--- config.mk ---
export PLATFORM = ihp-sg13g2
export DESIGN_NAME = mul_io_sequencer_flat
export DESIGN_NICKNAME = d
export VERILOG_FILES = /design/src/rtl/mul_io_if.sv /design/src/rtl/mul_io_sequencer.sv /design/src/flat_wrapper.sv
export SDC_FILE = /design/constraint.sdc
export NUM_CORES = 1
export LEC_CHECK = 0
export ABC_CLOCK_PERIOD_IN_PS = 1200
export BUFFER_PORTS_ARGS = -buffer_cell sg13g2_buf_2
export CAP_MARGIN = 20
export CELL_PAD_IN_SITES_DETAIL_PLACEMENT = 1
export CELL_PAD_IN_SITES_GLOBAL_PLACEMENT = 1
export CORE_MARGIN = 20
export CORE_UTILIZATION = 45
export CTS_CLUSTER_SIZE = 7
export DETAILED_ROUTE_END_ITERATION = 16
export GPL_TIMING_DRIVEN = 0
export PLACE_DENSITY = 0.8
export SYNTH_ARGS = -nofsm -noshare
export SYNTH_HDL_FRONTEND = slang
export SYNTH_SLANG_ARGS = --single-unit
--- constraint.sdc ---
create_clock -name clk -period 1.2 [get_ports clk]
set_input_delay 0.06 -clock clk [delete_from_list [all_inputs] [get_ports clk]]
set_output_delay 0.06 -clock clk [all_outputs]
set_load 0.01 [all_outputs]
--- src/rtl/mul_io_if.sv ---
// mul_io_if: operand-in / product-out handshake bundle for mul_io_sequencer.
//
// Both channels use the same valid/ready rule. The sender raises valid with
// stable data and keeps both unchanged until it sees ready. A transfer
// happens on every rising clk edge where valid && ready. Ready may depend
// on the receiver's state but never on valid in the same cycle.
//
// Signals:
//   in_valid / in_ready / in_multiplicand / in_multiplier : operand pair channel
//   out_valid / out_ready / out_product                    : product channel
// Modports:
//   master : producer of operands and consumer of products (the environment)
//   slave  : the sequencer
interface mul_io_if #(
  parameter int WIDTH_M = 16
);
  logic                   in_valid;
  logic                   in_ready;
  logic [WIDTH_M-1:0]     in_multiplicand;
  logic [WIDTH_M-1:0]     in_multiplier;
  logic                   out_valid;
  logic                   out_ready;
  logic [2*WIDTH_M-1:0]   out_product;

  modport master (
    output in_valid, in_multiplicand, in_multiplier, out_ready,
    input  in_ready, out_valid, out_product
  );

  modport slave (
    input  in_valid, in_multiplicand, in_multiplier, out_ready,
    output in_ready, out_valid, out_product
  );
endinterface

--- src/rtl/mul_io_sequencer.sv ---
// mul_io_sequencer: queues operand pairs, launches them one at a time into
// an external multiplier core, waits for the core's completion pulse with a
// timeout, and presents each product on a valid/ready output.
//
// Ports:
//   clk             : sole clock, rising edge
//   reset_n         : asynchronous active-low reset
//   io              : mul_io_if.slave (operand in channel, product out channel)
//   start           : one-cycle launch pulse to the core (high in LAUNCH)
//   op_multiplicand : operand A held for the core from LAUNCH until IDLE
//   op_multiplier   : operand B held for the core from LAUNCH until IDLE
//   core_done       : one-cycle completion pulse from the core
//   core_product    : core result, sampled only with core_done in WAIT
//   busy            : high in every state except IDLE
//   timeout_err     : sticky, set when the core misses its deadline
//   dbg_state       : current FSM state (IDLE=0, LAUNCH=1, WAIT=2, HOLD=3)
module mul_io_sequencer #(
  parameter int WIDTH_M    = 16,
  parameter int FIFO_DEPTH = 2,
  parameter int TIMEOUT    = 100
) (
  input  logic                 clk,
  input  logic                 reset_n,
  mul_io_if.slave              io,
  output logic                 start,
  output logic [WIDTH_M-1:0]   op_multiplicand,
  output logic [WIDTH_M-1:0]   op_multiplier,
  input  logic                 core_done,
  input  logic [2*WIDTH_M-1:0] core_product,
  output logic                 busy,
  output logic                 timeout_err,
  output logic [1:0]           dbg_state
);

  localparam int PTR_W = $clog2(FIFO_DEPTH);
  localparam int CNT_W = $clog2(TIMEOUT + 1);
  localparam int ENT_W = 2 * WIDTH_M;

  typedef enum logic [1:0] {
    S_IDLE   = 2'd0,
    S_LAUNCH = 2'd1,
    S_WAIT   = 2'd2,
    S_HOLD   = 2'd3
  } state_t;

  state_t state, state_next;

  // ---------------------------------------------------------------------
  // Operand FIFO. Entries are {multiplicand, multiplier}. Depth is a power
  // of two, so the pointers wrap naturally by overflowing.
  // ---------------------------------------------------------------------
  logic [ENT_W-1:0] mem [FIFO_DEPTH];
  logic [PTR_W-1:0] wr_ptr;
  logic [PTR_W-1:0] rd_ptr;
  logic [PTR_W:0]   count;
  logic             full;
  logic             empty;
  logic             push;
  logic             pop;
  logic [ENT_W-1:0] head;

  assign full  = (count == (PTR_W+1)'(FIFO_DEPTH));
  assign empty = (count == '0);
  // in_ready only reflects fullness, so a pop in the same cycle never
  // makes room for a push into a full queue.
  assign push  = io.in_valid && !full;
  assign pop   = (state == S_IDLE) && !empty;
  assign head  = mem[rd_ptr];

  assign io.in_ready = !full;

  always_ff @(posedge clk) begin
    if (push) begin
      mem[wr_ptr] <= {io.in_multiplicand, io.in_multiplier};
    end
  end

  always_ff @(posedge clk or negedge reset_n) begin
    if (!reset_n) begin
      wr_ptr <= '0;
      rd_ptr <= '0;
      count  <= '0;
    end else begin
      if (push) begin
        wr_ptr <= wr_ptr + PTR_W'(1);
      end
      if (pop) begin
        rd_ptr <= rd_ptr + PTR_W'(1);
      end
      case ({push, pop})
        2'b10:   count <= count + (PTR_W+1)'(1);
        2'b01:   count <= count - (PTR_W+1)'(1);
        default: count <= count;
      endcase
    end
  end

  // ---------------------------------------------------------------------
  // Control FSM
  // ---------------------------------------------------------------------
  logic [CNT_W-1:0]   wait_cnt;
  logic               out_valid_q;
  logic [ENT_W-1:0]   product_q;
  logic               capture;
  logic               expire;
  logic               handshake;

  // core_done wins over the timeout when both land in the last WAIT cycle.
  // The last WAIT cycle is the one in which the counter would reach
  // TIMEOUT, so the core gets exactly TIMEOUT cycles after start.
  assign capture   = (state == S_WAIT) && core_done;
  assign expire    = (state == S_WAIT) && !core_done &&
                     (wait_cnt == CNT_W'(TIMEOUT - 1));
  assign handshake = (state == S_HOLD) && out_valid_q && io.out_ready;

  always_ff @(posedge clk or negedge reset_n) begin
    if (!reset_n) begin
      state <= S_IDLE;
    end else begin
      state <= state_next;
    end
  end

  always_comb begin
    state_next = state;
    start      = 1'b0;
    case (state)
      S_IDLE: begin
        if (!empty) begin
          state_next = S_LAUNCH;
        end
      end
      S_LAUNCH: begin
        start      = 1'b1;
        state_next = S_WAIT;
      end
      S_WAIT: begin
        if (capture) begin
          state_next = S_HOLD;
        end else if (expire) begin
          state_next = S_IDLE;
        end
      end
      S_HOLD: begin
        if (handshake) begin
          state_next = S_IDLE;
        end
      end
      default: begin
        state_next = S_IDLE;
      end
    endcase
  end

  // Datapath registers. Operands load only on pop, so they stay put from
  // LAUNCH through WAIT and HOLD until the next operation is popped.
  always_ff @(posedge clk or negedge reset_n) begin
    if (!reset_n) begin
      op_multiplicand <= '0;
      op_multiplier   <= '0;
      wait_cnt        <= '0;
      out_valid_q     <= 1'b0;
      product_q       <= '0;
      timeout_err     <= 1'b0;
    end else begin
      if (pop) begin
        op_multiplicand <= head[ENT_W-1:WIDTH_M];
        op_multiplier   <= head[WIDTH_M-1:0];
      end

      if (state == S_LAUNCH) begin
        wait_cnt <= '0;
      end else if (state == S_WAIT) begin
        // Leaves WAIT no later than the cycle it reaches TIMEOUT, so the
        // counter never wraps.
        wait_cnt <= wait_cnt + CNT_W'(1);
      end

      if (capture) begin
        product_q   <= core_product;
        out_valid_q <= 1'b1;
      end else if (handshake) begin
        out_valid_q <= 1'b0;
      end

      if (expire) begin
        timeout_err <= 1'b1;
      end
    end
  end

  assign io.out_valid   = out_valid_q;
  assign io.out_product = product_q;
  assign busy           = (state != S_IDLE);
  assign dbg_state      = state;

endmodule

--- src/flat_wrapper.sv ---
// flat-port wrapper written by rule: the top's interface ports become plain ports
module mul_io_sequencer_flat 
#(
  parameter int WIDTH_M    = 16,
  parameter int FIFO_DEPTH = 2,
  parameter int TIMEOUT    = 100
)
  (clk, reset_n, start, op_multiplicand, op_multiplier, core_done, core_product, busy, timeout_err, dbg_state, io_in_valid, io_in_multiplicand, io_in_multiplier, io_out_ready, io_in_ready, io_out_valid, io_out_product);
  mul_io_if #(.WIDTH_M(WIDTH_M)) io_i ();
  input  logic clk;
  input  logic reset_n;
  output logic start;
  output logic [WIDTH_M-1:0] op_multiplicand;
  output logic [WIDTH_M-1:0] op_multiplier;
  input  logic core_done;
  input  logic [2*WIDTH_M-1:0] core_product;
  output logic busy;
  output logic timeout_err;
  output logic [1:0] dbg_state;
  input wire logic [$bits(io_i.in_valid)-1:0] io_in_valid;
  input wire logic [$bits(io_i.in_multiplicand)-1:0] io_in_multiplicand;
  input wire logic [$bits(io_i.in_multiplier)-1:0] io_in_multiplier;
  input wire logic [$bits(io_i.out_ready)-1:0] io_out_ready;
  output wire logic [$bits(io_i.in_ready)-1:0] io_in_ready;
  output wire logic [$bits(io_i.out_valid)-1:0] io_out_valid;
  output wire logic [$bits(io_i.out_product)-1:0] io_out_product;
  assign io_i.in_valid = io_in_valid;
  assign io_i.in_multiplicand = io_in_multiplicand;
  assign io_i.in_multiplier = io_in_multiplier;
  assign io_i.out_ready = io_out_ready;
  assign io_in_ready = io_i.in_ready;
  assign io_out_valid = io_i.out_valid;
  assign io_out_product = io_i.out_product;
  mul_io_sequencer #(.WIDTH_M(WIDTH_M), .FIFO_DEPTH(FIFO_DEPTH), .TIMEOUT(TIMEOUT)) u_core (.clk(clk), .reset_n(reset_n), .io(io_i), .start(start), .op_multiplicand(op_multiplicand), .op_multiplier(op_multiplier), .core_done(core_done), .core_product(core_product), .busy(busy), .timeout_err(timeout_err), .dbg_state(dbg_state));
endmodule
==> metrics.md, run 1 <==
| Metric | Value |
|---|---|
| Initial antenna violation count | 0 |
| Synthesized area | 11120 µm² |
| Tcrit/Tclk final | 93.09% |
| Die Area | 38890 µm² |
| CP max FO | 8 |
| N_taps | 0 |
| Nets | 915 |
| Max-Cap Viols | 0 |
| Layout area overhead | 45.39% |
| Critical path required time | 1450 ps |
| FF-to-FF Start | u_core.count[0]$_DFFE_PN0P_ |
| Top cells by area, synth | dfrbpq_1 63%, mux2_1 15%, o21ai_1 3.9%, buf_8 3.4%, a21oi_1 3.3% |
| Setup-failing EPs final | 0 |
| Post-synthesis cell type count | 29 |
| Highest clock rate | 895.2 MHz |
| Antenna Nets Post-Route | 0 |
| First-pass GRT wire length | 42280 µm |
| Share of cells above drive strength 1 | 28.99% |
| RSZ-0062 raised after global routing | no |
| CTS max path bufs | 3 |
| Total power | 21.99 mW |
| Final Hold Vio Count | 0 |
| DR pass1 iterations | 4 |
| Max IR drop VDD | 0.02218 V |
| Main flop type after synthesis | dfrbpq_1 |
| Initial Util | 46.86% |
| Crit Path Class | flip-flop to flip-flop |
| CTS buffer count | 49 |
| IO Port Bufs | 139 |
| DR iter-0 viols | 196 |
| Gpl congestion | 0.5797 |
| Via density | 5.665 |
| Worst R2R Path Depth | 6 |
| Worst-Margin Slew | 258.7 ps |
| Max-fanout violation count | 1 |
| Worst Skew | 5.081 ps |
| FF-to-FF setup slack | 80 ps |
| Min-delay worst type | input pin to asynchronous set/reset pin |
| Detailed-placement wirelength estimate | 18800 µm |
| Register area share after synthesis | 63.00% |
| Yosys warns | 1 |
| Switching share of power | 23.76% |
| Comb power frac | 26.5% |
| Lkg Pwr | 551.1 nW |
| Vias in the first global route | 5402 |
| CP endpoint kind | flip-flop |
| GRT Resource Usage Total | 9.670% |
| WL per Instance | 32.87 µm |
| Worst-Skew Late Latency | 370 ps |
| Maximum number of pins on one net before global-route repair | 17 |
| R2r endpoint | u_core.mem[1][2]$_DFFE_PP_ |
| Pint | 16.76 mW |
| CTS H-tree lvls | 5 |
| Top cell type's share of synthesized area | 63.00% |
| Root Driver | buf_8 |
| Final Critical Period | 1117 ps |
| CTS tree | built |
| Most common cell after layout, fill and taps aside | buf_2 |
| Startpoint Class | flip-flop |
| Seq cells post-synth | 143 |
| Clk pwr share | 26.3% |
| Rel. slew slack | 89.68% |
| Vias | 4866 |
| Critical Path AT | 1370 ps |
| Commonest cells after routing, fill and taps aside | 156 x buf_2, 141 x dfrbpq_1, 94 x mux2_1 |
| Drt drc | 0 |
| Clk slew on worst S/H paths | 30 ps |
| Antenna Cells | 0 |
| Pins over their slew limit | 0 |
| Number of fill cells in the layout | 1315 |
| I/O pins | 140 |
| Site Rows | 40 |
| Gate Count Post-Synth | 482 |
| Drt total wl | 28240 µm |
| Die X | 197.2 µm |
| Power density over the cells | 1360 nW/µm² |
| Final core utilization | 68.13% |
| Syn Area/Cell | 23.07 µm² |
| Failing checks | fanout limit |
| Yosys top cell by area | dfrbpq_1 |
| Switch Pwr | 5.225 mW |
| CTS sink cnt | 143 |
| Flop pwr share | 47.2% |
| GRT overflow | 0 |
| Outcome | finished, violations left |
| DIE HEIGHT | 197.2 µm |
| Total core area | 23730 µm² |
[area by class of cell]
type	count	area, µm²	share of cell area, %
tie cells	64	464.5	2.873
flip-flops and latches	143	7009	43.35
inverters	9	50.80	0.3142
repair buffers	251	2947	18.22
clock buffers	49	1504	9.303
clock inverters	15	81.65	0.5050
plain buffers	33	582.4	3.602
multi-input cells	295	3529	21.83
[power groups by stage]
stage	sequential (mW)	clock, mW	combinational, mW
3_5_place_dp	10.3	0	5.24
5_1_grt	10.5	6.05	6.33
6_report	10.4	5.78	5.84
2_1_floorplan	10.3	0	3.13
3_3_place_gp	10.2	0	4.89
4_1_cts	10.3	5.79	5.63
[synthesized netlist by cell type (2+ instances only)]
library cell and n:
buf_2 7, mux2_2 2, and4_1 2, mux2_1 94
inv_1 8, dfrbpq_1 143, nand2_1 38, nor2_2 2
a22oi_1 2, buf_4 2, nor2_1 2, nor2b_1 35
nor3_1 7, nand2b_1 3, o21ai_1 48, buf_1 9
nand3_1 9, xnor2_1 2, and2_1 2, a21oi_1 41
buf_8 16
[how the worst max path moves through the flow]
stage	from	to	slack, ps
floorplan	u_core.count[0]$_DFFE_PN0P_	u_core.mem[0][10]$_DFFE_PP_	240
global placement	reset_n	u_core.op_multiplier[12]$_DFFE_PN0P_	-140
detailed placement	u_core.dbg_state[0]$_DFFE_PN0P_	u_core.op_multiplier[13]$_DFFE_PN0P_	-420
CTS	u_core.dbg_state[0]$_DFFE_PN0P_	u_core.io.out_product[11]$_DFFE_PN0P_	2
global route	u_core.dbg_state[1]$_DFFE_PN0P_	start	1
finish	u_core.count[0]$_DFFE_PN0P_	u_core.mem[1][2]$_DFFE_PP_	80
[cell families after synthesis]
group | share of synthesized area [%]
flip-flops | 63.00
AND/OR/NAND/NOR | 8.256
multiplexers | 15.70
AO/OA/AOI/OAI | 7.456
buffers and inverters | 5.270
XOR/XNOR | 0.2611
other | 0.06526
[metrics by stage]
stage,hold slack [ps],worst slack (ps),instances,area [µm²],setup TNS (ps)
after global routing,113.7,1.276,859,16170,0
final,121.5,82.88,859,16170,0
after detailed placement,255.2,-418.3,725,13140,-18760
after global placement,254.7,-138.6,684,12840,-9195
after CTS,88.74,1.722,859,15970,0
after floorplan,157.0,243.6,545,11580,0
[worst max-delay path, cell delays in order, from the launching register on]
cell      delay (ps)
dfrbpq_2         200
nand2b_2         150
nand3_1           70
buf_4            130
buf_8             90
buf_2            160
mux2_1           200
[registers in the layout, indices dropped and copies added, names as in the netlist]
name and flops:
u_core.wr_ptr 1, u_core.io.out_product 32, u_core.dbg_state 2, u_core.count 2, u_core.op_multiplier 16, u_core.rd_ptr 1, u_core.wait_cnt 7, u_core.io.out_valid 1
u_core.mem 64, u_core.op_multiplicand 16, u_core.timeout_err 1
[routing by layer]
metal	GRT usage (%)	vias up	wire length [µm]
Metal2	25.39	2355	15730
Metal4	0.03423	0	236
Metal5	0	-	0
Metal3	14.51	41	12280
Metal1	-	2470	-
[what timing repair did]
action | 4_1_cts | 5_1_grt
cloned | 0 | 0
endpoints found under the setup margin | 107 | 100
pin swaps | 3 | 5
hold buffers | 67 | 0
endpoints found under the hold margin | 102 | 0
resized for setup | 34 | 22
setup buffers | 3 | 1
Note: power is estimated with default switching activity, not from simulation.
==> inputs of run 2 (changes only) <==
--- a/config.mk
+++ b/config.mk
@@ -7,15 +7,16 @@
 export LEC_CHECK = 0
 export ABC_CLOCK_PERIOD_IN_PS = 1200
 export BUFFER_PORTS_ARGS = -buffer_cell sg13g2_buf_2
-export CAP_MARGIN = 20
+export CAP_MARGIN = 10
 export CELL_PAD_IN_SITES_DETAIL_PLACEMENT = 1
 export CELL_PAD_IN_SITES_GLOBAL_PLACEMENT = 1
 export CORE_MARGIN = 20
-export CORE_UTILIZATION = 45
+export CORE_UTILIZATION = 46
+export CTS_BUF_LIST = sg13g2_buf_4 sg13g2_buf_8
 export CTS_CLUSTER_SIZE = 7
 export DETAILED_ROUTE_END_ITERATION = 16
 export GPL_TIMING_DRIVEN = 0
-export PLACE_DENSITY = 0.8
+export PLACE_DENSITY = 0.82
 export SYNTH_ARGS = -nofsm -noshare
 export SYNTH_HDL_FRONTEND = slang
 export SYNTH_SLANG_ARGS = --single-unit
==> metrics.md, run 2 (same netlist as run 1, synthesis figures left out) <==
| Metric | Value |
|---|---|
| Pint | 15.79 mW (-5.8%) |
| DIE HEIGHT | 195.5 µm (-0.87%) |
| Largest delay contributor family on the critical path | buffers and inverters |
| First-pass GRT wire length | 43210 µm (+2.2%) |
| Clk pwr share | 22.2% (-4.1 points) |
| Setup-failing EPs final | 0 (unchanged) |
| Rel. slew slack | 88.28% (-1.4 points) |
| Highest clock rate | 876.3 MHz (-2.1%) |
| Drt drc | 0 (unchanged) |
| Pins over their slew limit | 0 (unchanged) |
| Critical Path AT | 1320 ps (-50 ps) |
| WL per Instance | 33.56 µm (+2.1%) |
| Crit Path Class | flip-flop to flip-flop |
| Share of cells above drive strength 1 | 28.87% (-0.12 points) |
| Tcrit/Tclk final | 95.09% (+2.0 points) |
| Min-delay worst type | input pin to flip-flop |
| CP dominant cell by count | o21ai_1 |
| Final Critical Period | 1141 ps (+24.02 ps) |
| Metal4 wire length | 621 µm (+160%) |
| CTS H-tree lvls | 5 (unchanged) |
| Die Area | 38210 µm² (-1.7%) |
| Flop pwr share | 49.7% (+2.5 points) |
| Initial antenna violation count | 0 (unchanged) |
| Gpl congestion | 0.6319 (+9.0%) |
| N_taps | 0 (unchanged) |
| Lkg Pwr | 536.4 nW (-2.7%) |
| CTS tree | built |
| Fin cells | 866 (+0.81%) |
| Nets | 922 (+0.77%) |
| Max-Cap Viols | 0 (unchanged) |
| Vias | 4989 (+2.5%) |
| Startpoint Class | flip-flop |
| DR pass1 iterations | 4 (unchanged) |
| Worst-Margin Slew | 293.8 ps (+35.04 ps) |
| Worst-Skew Late Latency | 310 ps (-60 ps) |
| GRT Resource Usage Total | 10.09% (+0.42 points) |
| Site Rows | 40 (unchanged) |
| Post-DP Area | 13150 µm² (+0.11%) |
| CTS max path bufs | 3 (unchanged) |
| Vias in the first global route | 5374 (-0.52%) |
| WL Metal2 | 16310 µm (+3.7%) |
| CTS buffer count | 49 (unchanged) |
| GRT overflow | 0 (unchanged) |
| Antenna Nets Post-Route | 0 (unchanged) |
| Top reg by flops | u_core.mem |
| DR iter-0 viols | 261 (+33%) |
| Buf+Inv Stages, Crit Path | 4 (+1) |
| CP max FO | 6 (-2) |
| Detailed-placement wirelength estimate | 18970 µm (+0.92%) |
| CP max stage delay | 410 ps (+210 ps) |
| Final Hold Vio Count | 0 (unchanged) |
| Placed cells | 727 (+0.28%) |
| Switching share of power | 24.54% (+0.78 points) |
| Failing checks | fanout limit |
| Layout area overhead | 42.29% |
| FF-to-FF setup slack | 60 ps (-20 ps) |
| Final instance area | 15820 µm² (-2.1%) |
| I/O pins | 140 (unchanged) |
| Max reg flops | 64 (unchanged) |
| Commonest cells after routing, fill and taps aside | 157 x buf_2, 140 x dfrbpq_1, 94 x mux2_1 |
| CP max stage cell | dlygate4sd3_1 |
| Crit-path cells | buf_8 -> inv_2 -> buf_2 -> o21ai_1 -> o21ai_1 -> dlygate4sd3_1 |
| Drt total wl | 29060 µm (+2.9%) |
| Comb power frac | 28.0% (+1.5 points) |
| Max-fanout violation count | 1 (unchanged) |
| Outcome | finished, violations left |
| Clk slew on worst S/H paths | 30 ps (about the same) |
| Die X | 195.5 µm (-0.87%) |
| Final core utilization | 67.50% (-0.63 points) |
| Most common cell after layout, fill and taps aside | buf_2 |
| Critical path required time | 1380 ps (-70 ps) |
| Initial Util | 47.44% (+0.58 points) |
| Max IR drop VDD | 0.01205 V (-46%) |
| Via density | 5.761 (+1.7%) |
| RSZ-0062 raised after global routing | no |
| Setup_tns | 0 ps (unchanged) |
| Total core area | 23440 µm² (-1.2%) |
| Switch Pwr | 5.136 mW (-1.7%) |
| Antenna Cells | 0 (unchanged) |
| Maximum number of pins on one net before global-route repair | 17 (unchanged) |
| Root Driver | buf_8 |
| Worst Skew | 8.134 ps (+3.053 ps) |
| CTS sink cnt | 143 (unchanged) |
| Power density over the cells | 1323 nW/µm² (-2.7%) |
| CP endpoint kind | flip-flop |
| Metal3 wire len | 12120 µm (-1.3%) |
| Hold slack | 77.73 ps (-43.77 ps) |
| IO Port Bufs | 139 (unchanged) |
-- run 2: worst paths after layout --
path                                                          start                                    to  cells past startpoint
worst max-delay path                u_core.dbg_state[1]$_DFFE_PN0P_       u_core.io.out_valid$_DFFE_PN0P_                      6
worst min-delay path                                   io_out_ready       u_core.dbg_state[1]$_DFFE_PN0P_                      4
worst max register to register      u_core.dbg_state[1]$_DFFE_PN0P_       u_core.io.out_valid$_DFFE_PN0P_                      6
worst min register to register  u_core.op_multiplier[4]$_DFFE_PN0P_   u_core.op_multiplier[4]$_DFFE_PN0P_                      2
max in group asynchronous                                   reset_n  u_core.io.out_product[1]$_DFFE_PN0P_                      5
min in group asynchronous                                   reset_n   u_core.op_multiplier[3]$_DFFE_PN0P_                      3
-- run 2: layout make-up --
class                           count  area [µm²]
Clock inverter                     15       81.65
Clock buffer                       49        1156
Inverter                            9       50.80
Buffer                             33       535.2
Timing Repair Buffer              258        2996
Sequential cell                   143        7011
Tie cell                           64       464.5
Fill cell                        1331        7619
Multi-Input combinational cell    295        3529
-- run 2: stage by stage --
step | power [mW] | setup WS, ps
after floorplan | 13.46 | 243.6
after global placement | 15.13 | -120.8
after detailed placement | 15.59 | -453.8
after CTS | 20.59 | 5.275
after global routing | 21.81 | 12.18
final | 20.93 | 58.87
-- run 2: timing repair --
| item | in CTS | in global routing |
|---|---|---|
| endpoints found under the setup margin | 106 | 101 |
| gates resized for setup | 35 | 20 |
| hold buffers | 67 | 0 |
| setup buffers | 3 | 6 |
| pin swaps | 7 | 3 |
| hold endpoints to repair | 99 | 0 |
-- run 2: worst min-delay path: stages --
cell and delay, ps:
buf_2 70, nand2_1 70, o21ai_1 80, a21oi_1 50
-- run 2: routing by layer --
| layer | GRT usage, % | up-vias | share of wire, % |
|---|---|---|---|
| Metal1 | - | 2474 | - |
| Metal2 | 26.98 | 2429 | 56 |
| Metal3 | 14.77 | 84 | 42 |
| Metal4 | 0 | 2 | 2.1 |
| Metal5 | 0 | - | 0.041 |
-- run 2: power groups by stage --
| stage | Combinational, mW | Clock [mW] | Sequential [mW] |
|---|---|---|---|
| 6_report | 5.86 | 4.66 | 10.4 |
| 3_5_place_dp | 5.22 | 0 | 10.4 |
| 3_3_place_gp | 4.88 | 0 | 10.2 |
| 5_1_grt | 6.33 | 4.91 | 10.6 |
| 4_1_cts | 5.62 | 4.62 | 10.3 |
| 2_1_floorplan | 3.13 | 0 | 10.3 |
==> inputs of run 3 (changes only) <==
--- a/config.mk
+++ b/config.mk
@@ -5,13 +5,14 @@
 export SDC_FILE = /design/constraint.sdc
 export NUM_CORES = 1
 export LEC_CHECK = 0
+export ABC_AREA = 1
 export ABC_CLOCK_PERIOD_IN_PS = 1200
 export BUFFER_PORTS_ARGS = -buffer_cell sg13g2_buf_2
 export CAP_MARGIN = 10
 export CELL_PAD_IN_SITES_DETAIL_PLACEMENT = 1
 export CELL_PAD_IN_SITES_GLOBAL_PLACEMENT = 1
 export CORE_MARGIN = 20
-export CORE_UTILIZATION = 46
+export CORE_UTILIZATION = 45
 export CTS_BUF_LIST = sg13g2_buf_4 sg13g2_buf_8
 export CTS_CLUSTER_SIZE = 7
 export DETAILED_ROUTE_END_ITERATION = 16
==> metrics.md, run 3 <==
| Metric | Value |
|---|---|
| Top reg by flops | u_core.mem |
| Top cells by area, synth | dfrbpq_1 62%, o21ai_1 7.9%, nand2_1 5.1%, mux2_1 4.8%, a21oi_1 3.4% |
| Most common cell after layout, fill and taps aside | buf_2 |
| CTS H-tree lvls | 5 (unchanged) |
| Root Driver | buf_8 |
| Gpl congestion | 0.5841 (-7.6%) |
| Drt total wl | 30370 µm (+4.5%) |
| Worst-Skew Late Latency | 310 ps (about the same) |
| Max-fanout violation count | 1 (unchanged) |
| Rel. slew slack | 88.12% (-0.16 points) |
| Clk slew on worst S/H paths | 30 ps (about the same) |
| Main flop type after synthesis | dfrbpq_1 |
| DIE HEIGHT | 198.0 µm (+1.3%) |
| Most common cell in the netlist | dfrbpq_1 |
| Crit Path Class | flip-flop to flip-flop |
| Switch Pwr | 5.782 mW (+13%) |
| Worst Skew | 8.353 ps (+0.2192 ps) |
| Number of fill cells in the layout | 1485 (+12%) |
| DR iter-0 viols | 266 (+1.9%) |
| WL per Instance | 31.81 µm (-5.2%) |
| Vias | 5367 (+7.6%) |
| Post-synth top cells | 143 x dfrbpq_1, 98 x o21ai_1, 79 x nand2_1 |
| CP max FO | 8 (+2) |
| WL Metal2 | 17450 µm (+7.0%) |
| Gate Count Post-Synth | 572 (+19%) |
| FF-to-FF Start | u_core.dbg_state[1]$_DFFE_PN0P_ |
| Critical Path AT | 1330 ps (about the same) |
| Min-delay worst type | input pin to asynchronous set/reset pin |
| Antenna Nets Post-Route | 0 (unchanged) |
| Max-Cap Viols | 0 (unchanged) |
| Share of cells above drive strength 1 | 28.06% (-0.81 points) |
| Tcrit/Tclk final | 95.68% (+0.58 points) |
| Final Critical Period | 1148 ps (+6.989 ps) |
| Drt drc | 0 (unchanged) |
| CTS sink cnt | 143 (unchanged) |
| Comb power frac | 29.7% (+1.7 points) |
| Max reg flops | 64 (unchanged) |
| CTS max path bufs | 3 (unchanged) |
| Highest clock rate | 871.0 MHz (-0.61%) |
| RSZ-0062 raised after global routing | no |
| Final core utilization | 64.99% (-2.5 points) |
| Startpoint Class | flip-flop |
| Max IR drop VDD | 0.01730 V (+44%) |
| Outcome | finished, violations left |
| Metal4 wire length | 527 µm (-15%) |
| Clk pwr share | 21.6% (-0.6 points) |
| Detailed-placement wirelength estimate | 19960 µm (+5.2%) |
| Initial Util | 46.03% (-1.4 points) |
| DR pass1 iterations | 4 (unchanged) |
| FF+latch area | 7011 µm² (unchanged) |
| Seq cells post-synth | 143 (unchanged) |
| Antenna Cells | 0 (unchanged) |
| Multi-input logic area | 3311 µm² (-6.2%) |
| N_taps | 0 (unchanged) |
| Register area share after synthesis | 62.37% (-0.62 points) |
| Nets | 1011 (+9.7%) |
| GRT overflow | 0 (unchanged) |
| Site Rows | 41 (+2.5%) |
| Syn Area/Cell | 19.63 µm² (-15%) |
| Synthesized area | 11230 µm² (+1.0%) |
| Flop pwr share | 48.7% (-1.0 points) |
| CTS tree | built |
| Commonest cells after routing, fill and taps aside | 151 x buf_2, 140 x dfrbpq_1, 98 x o21ai_1 |
| Total power | 21.50 mW (+2.8%) |
| Pint | 15.72 mW (-0.44%) |
| Total core area | 24400 µm² (+4.1%) |
| First-pass GRT wire length | 45090 µm (+4.3%) |
| Worst setup path startpoint | u_core.dbg_state[1]$_DFFE_PN0P_ |
| Yosys warns | 1 (unchanged) |
| IO Port Bufs | 139 (unchanged) |
| Failing checks | fanout limit |
| Pins over their slew limit | 0 (unchanged) |
| Layout area overhead | 41.20% |
| Initial antenna violation count | 0 (unchanged) |
| Vias in the first global route | 5792 (+7.8%) |
| Final Hold Vio Count | 0 (unchanged) |
| Lkg Pwr | 579.4 nW (+8.0%) |
| Top cell type's share of synthesized area | 62.37% (-0.62 points) |
| Setup-failing EPs final | 0 (unchanged) |
| Yosys top cell by area | dfrbpq_1 |
| Maximum number of pins on one net before global-route repair | 17 (unchanged) |
| Via density | 5.620 (-2.4%) |
| I/O pins | 140 (unchanged) |
| GRT Resource Usage Total | 10.29% (+0.20 points) |
| Power density over the cells | 1356 nW/µm² (+2.5%) |
| Switching share of power | 26.89% (+2.3 points) |
| Die X | 198.0 µm (+1.3%) |
| Metal3 wire len | 12390 µm (+2.3%) |
| Worst-Margin Slew | 297.9 ps (+4.081 ps) |
| CTS buffer count | 49 (unchanged) |
| CP endpoint kind | flip-flop |
| Die Area | 39200 µm² (+2.6%) |
| Post-synthesis cell type count | 29 (unchanged) |
| Critical path required time | 1380 ps (about the same) |
[run 3: changes by cell type after synthesis, moves of 32 or more]
cell / change
nand2_1: +41
o21ai_1: +50
nor2b_1: -32
nor2_1: +35
inv_1: +34
mux2_1: -64
[run 3: area by class of cell]
cell class	instances	area share (%)
tie cells	64	2.929
clock inverters	15	0.5149
clock buffers	49	7.288
repair buffers	256	18.33
plain buffers	32	4.039
inverters	48	1.808
multi-input cells	348	20.88
flip-flops and latches	143	44.21
[run 3: cell families (layout without fill, tap and decap cells)]
logic type | Yosys count | count (layout) | synth area share, %
muxes | 32 | 32 | 5.202
other | 1 | 64 | 0.06462
and+or+nand+nor | 172 | 172 | 12.36
AOI/OAI and AO/OA | 140 | 140 | 11.31
buffers and inverters | 80 | 400 | 8.174
DFF | 143 | 143 | 62.37
xor gates and xnor gates | 4 | 4 | 0.5170
[run 3: critical path, cell delays in order (launching register included)]
cell and delay (ps):
dfrbpq_2 230, inv_4 40, nor2_2 100, inv_4 50, nor2_2 90, buf_8 120
buf_16 80, buf_4 120, mux2_1 190
[run 3: worst paths after layout]
path                                                          to  slack, ps  depth (start not counted)
min in group clk                     u_core.mem[1][21]$_DFFE_PP_        280                          2
max in group asynchronous  u_core.io.out_product[26]$_DFFE_PN0P_        550                          4
setup reg to reg           u_core.io.out_product[16]$_DFFE_PN0P_         50                          8
hold / removal               u_core.op_multiplier[8]$_DFFE_PN0P_        260                          2
hold reg to reg                      u_core.mem[1][21]$_DFFE_PP_        280                          2
setup / recovery           u_core.io.out_product[16]$_DFFE_PN0P_         50                          8
[run 3: routing by layer]
layer	track usage (%)	part of all wire (%)
Metal2	27.90	57
Metal3	14.67	41
Metal4	0.1366	1.7
Metal5	0	0
[run 3: timing repair]
action | CTS | global route
resized for setup | 29 | 30
hold endpoints to repair | 99 | 0
hold buffers | 67 | 0
pin swaps | 1 | 8
setup buffers | 1 | 5
endpoints found under the setup margin | 117 | 112
[run 3: power by group through the flow]
stage                     clock network, mW  logic [mW]  registers [mW]
after floorplan                           0        3.25            10.5
after global placement                    0        5.28            10.3
after detailed placement                  0        5.74            10.4
after CTS                              4.65        6.08            10.4
after global routing                   4.90        6.96            10.6
final                                  4.65        6.39            10.5
[run 3: per-stage QoR]
stage / cell area (µm²) / hold slack [ps] / TNS [ps] / worst slack, ps / cells
final: 15860 / 255.9 / 0 / 51.88 / 955
after global routing: 15860 / 277.0 / 0 / 4.619 / 955
after CTS: 15680 / 257.3 / 0 / 3.127 / 950
after detailed placement: 13270 / 252.5 / -23920 / -305.4 / 818
after global placement: 12950 / 252.3 / -6384 / -112.5 / 774
after floorplan: 11690 / 157.0 / 0 / 239.5 / 635
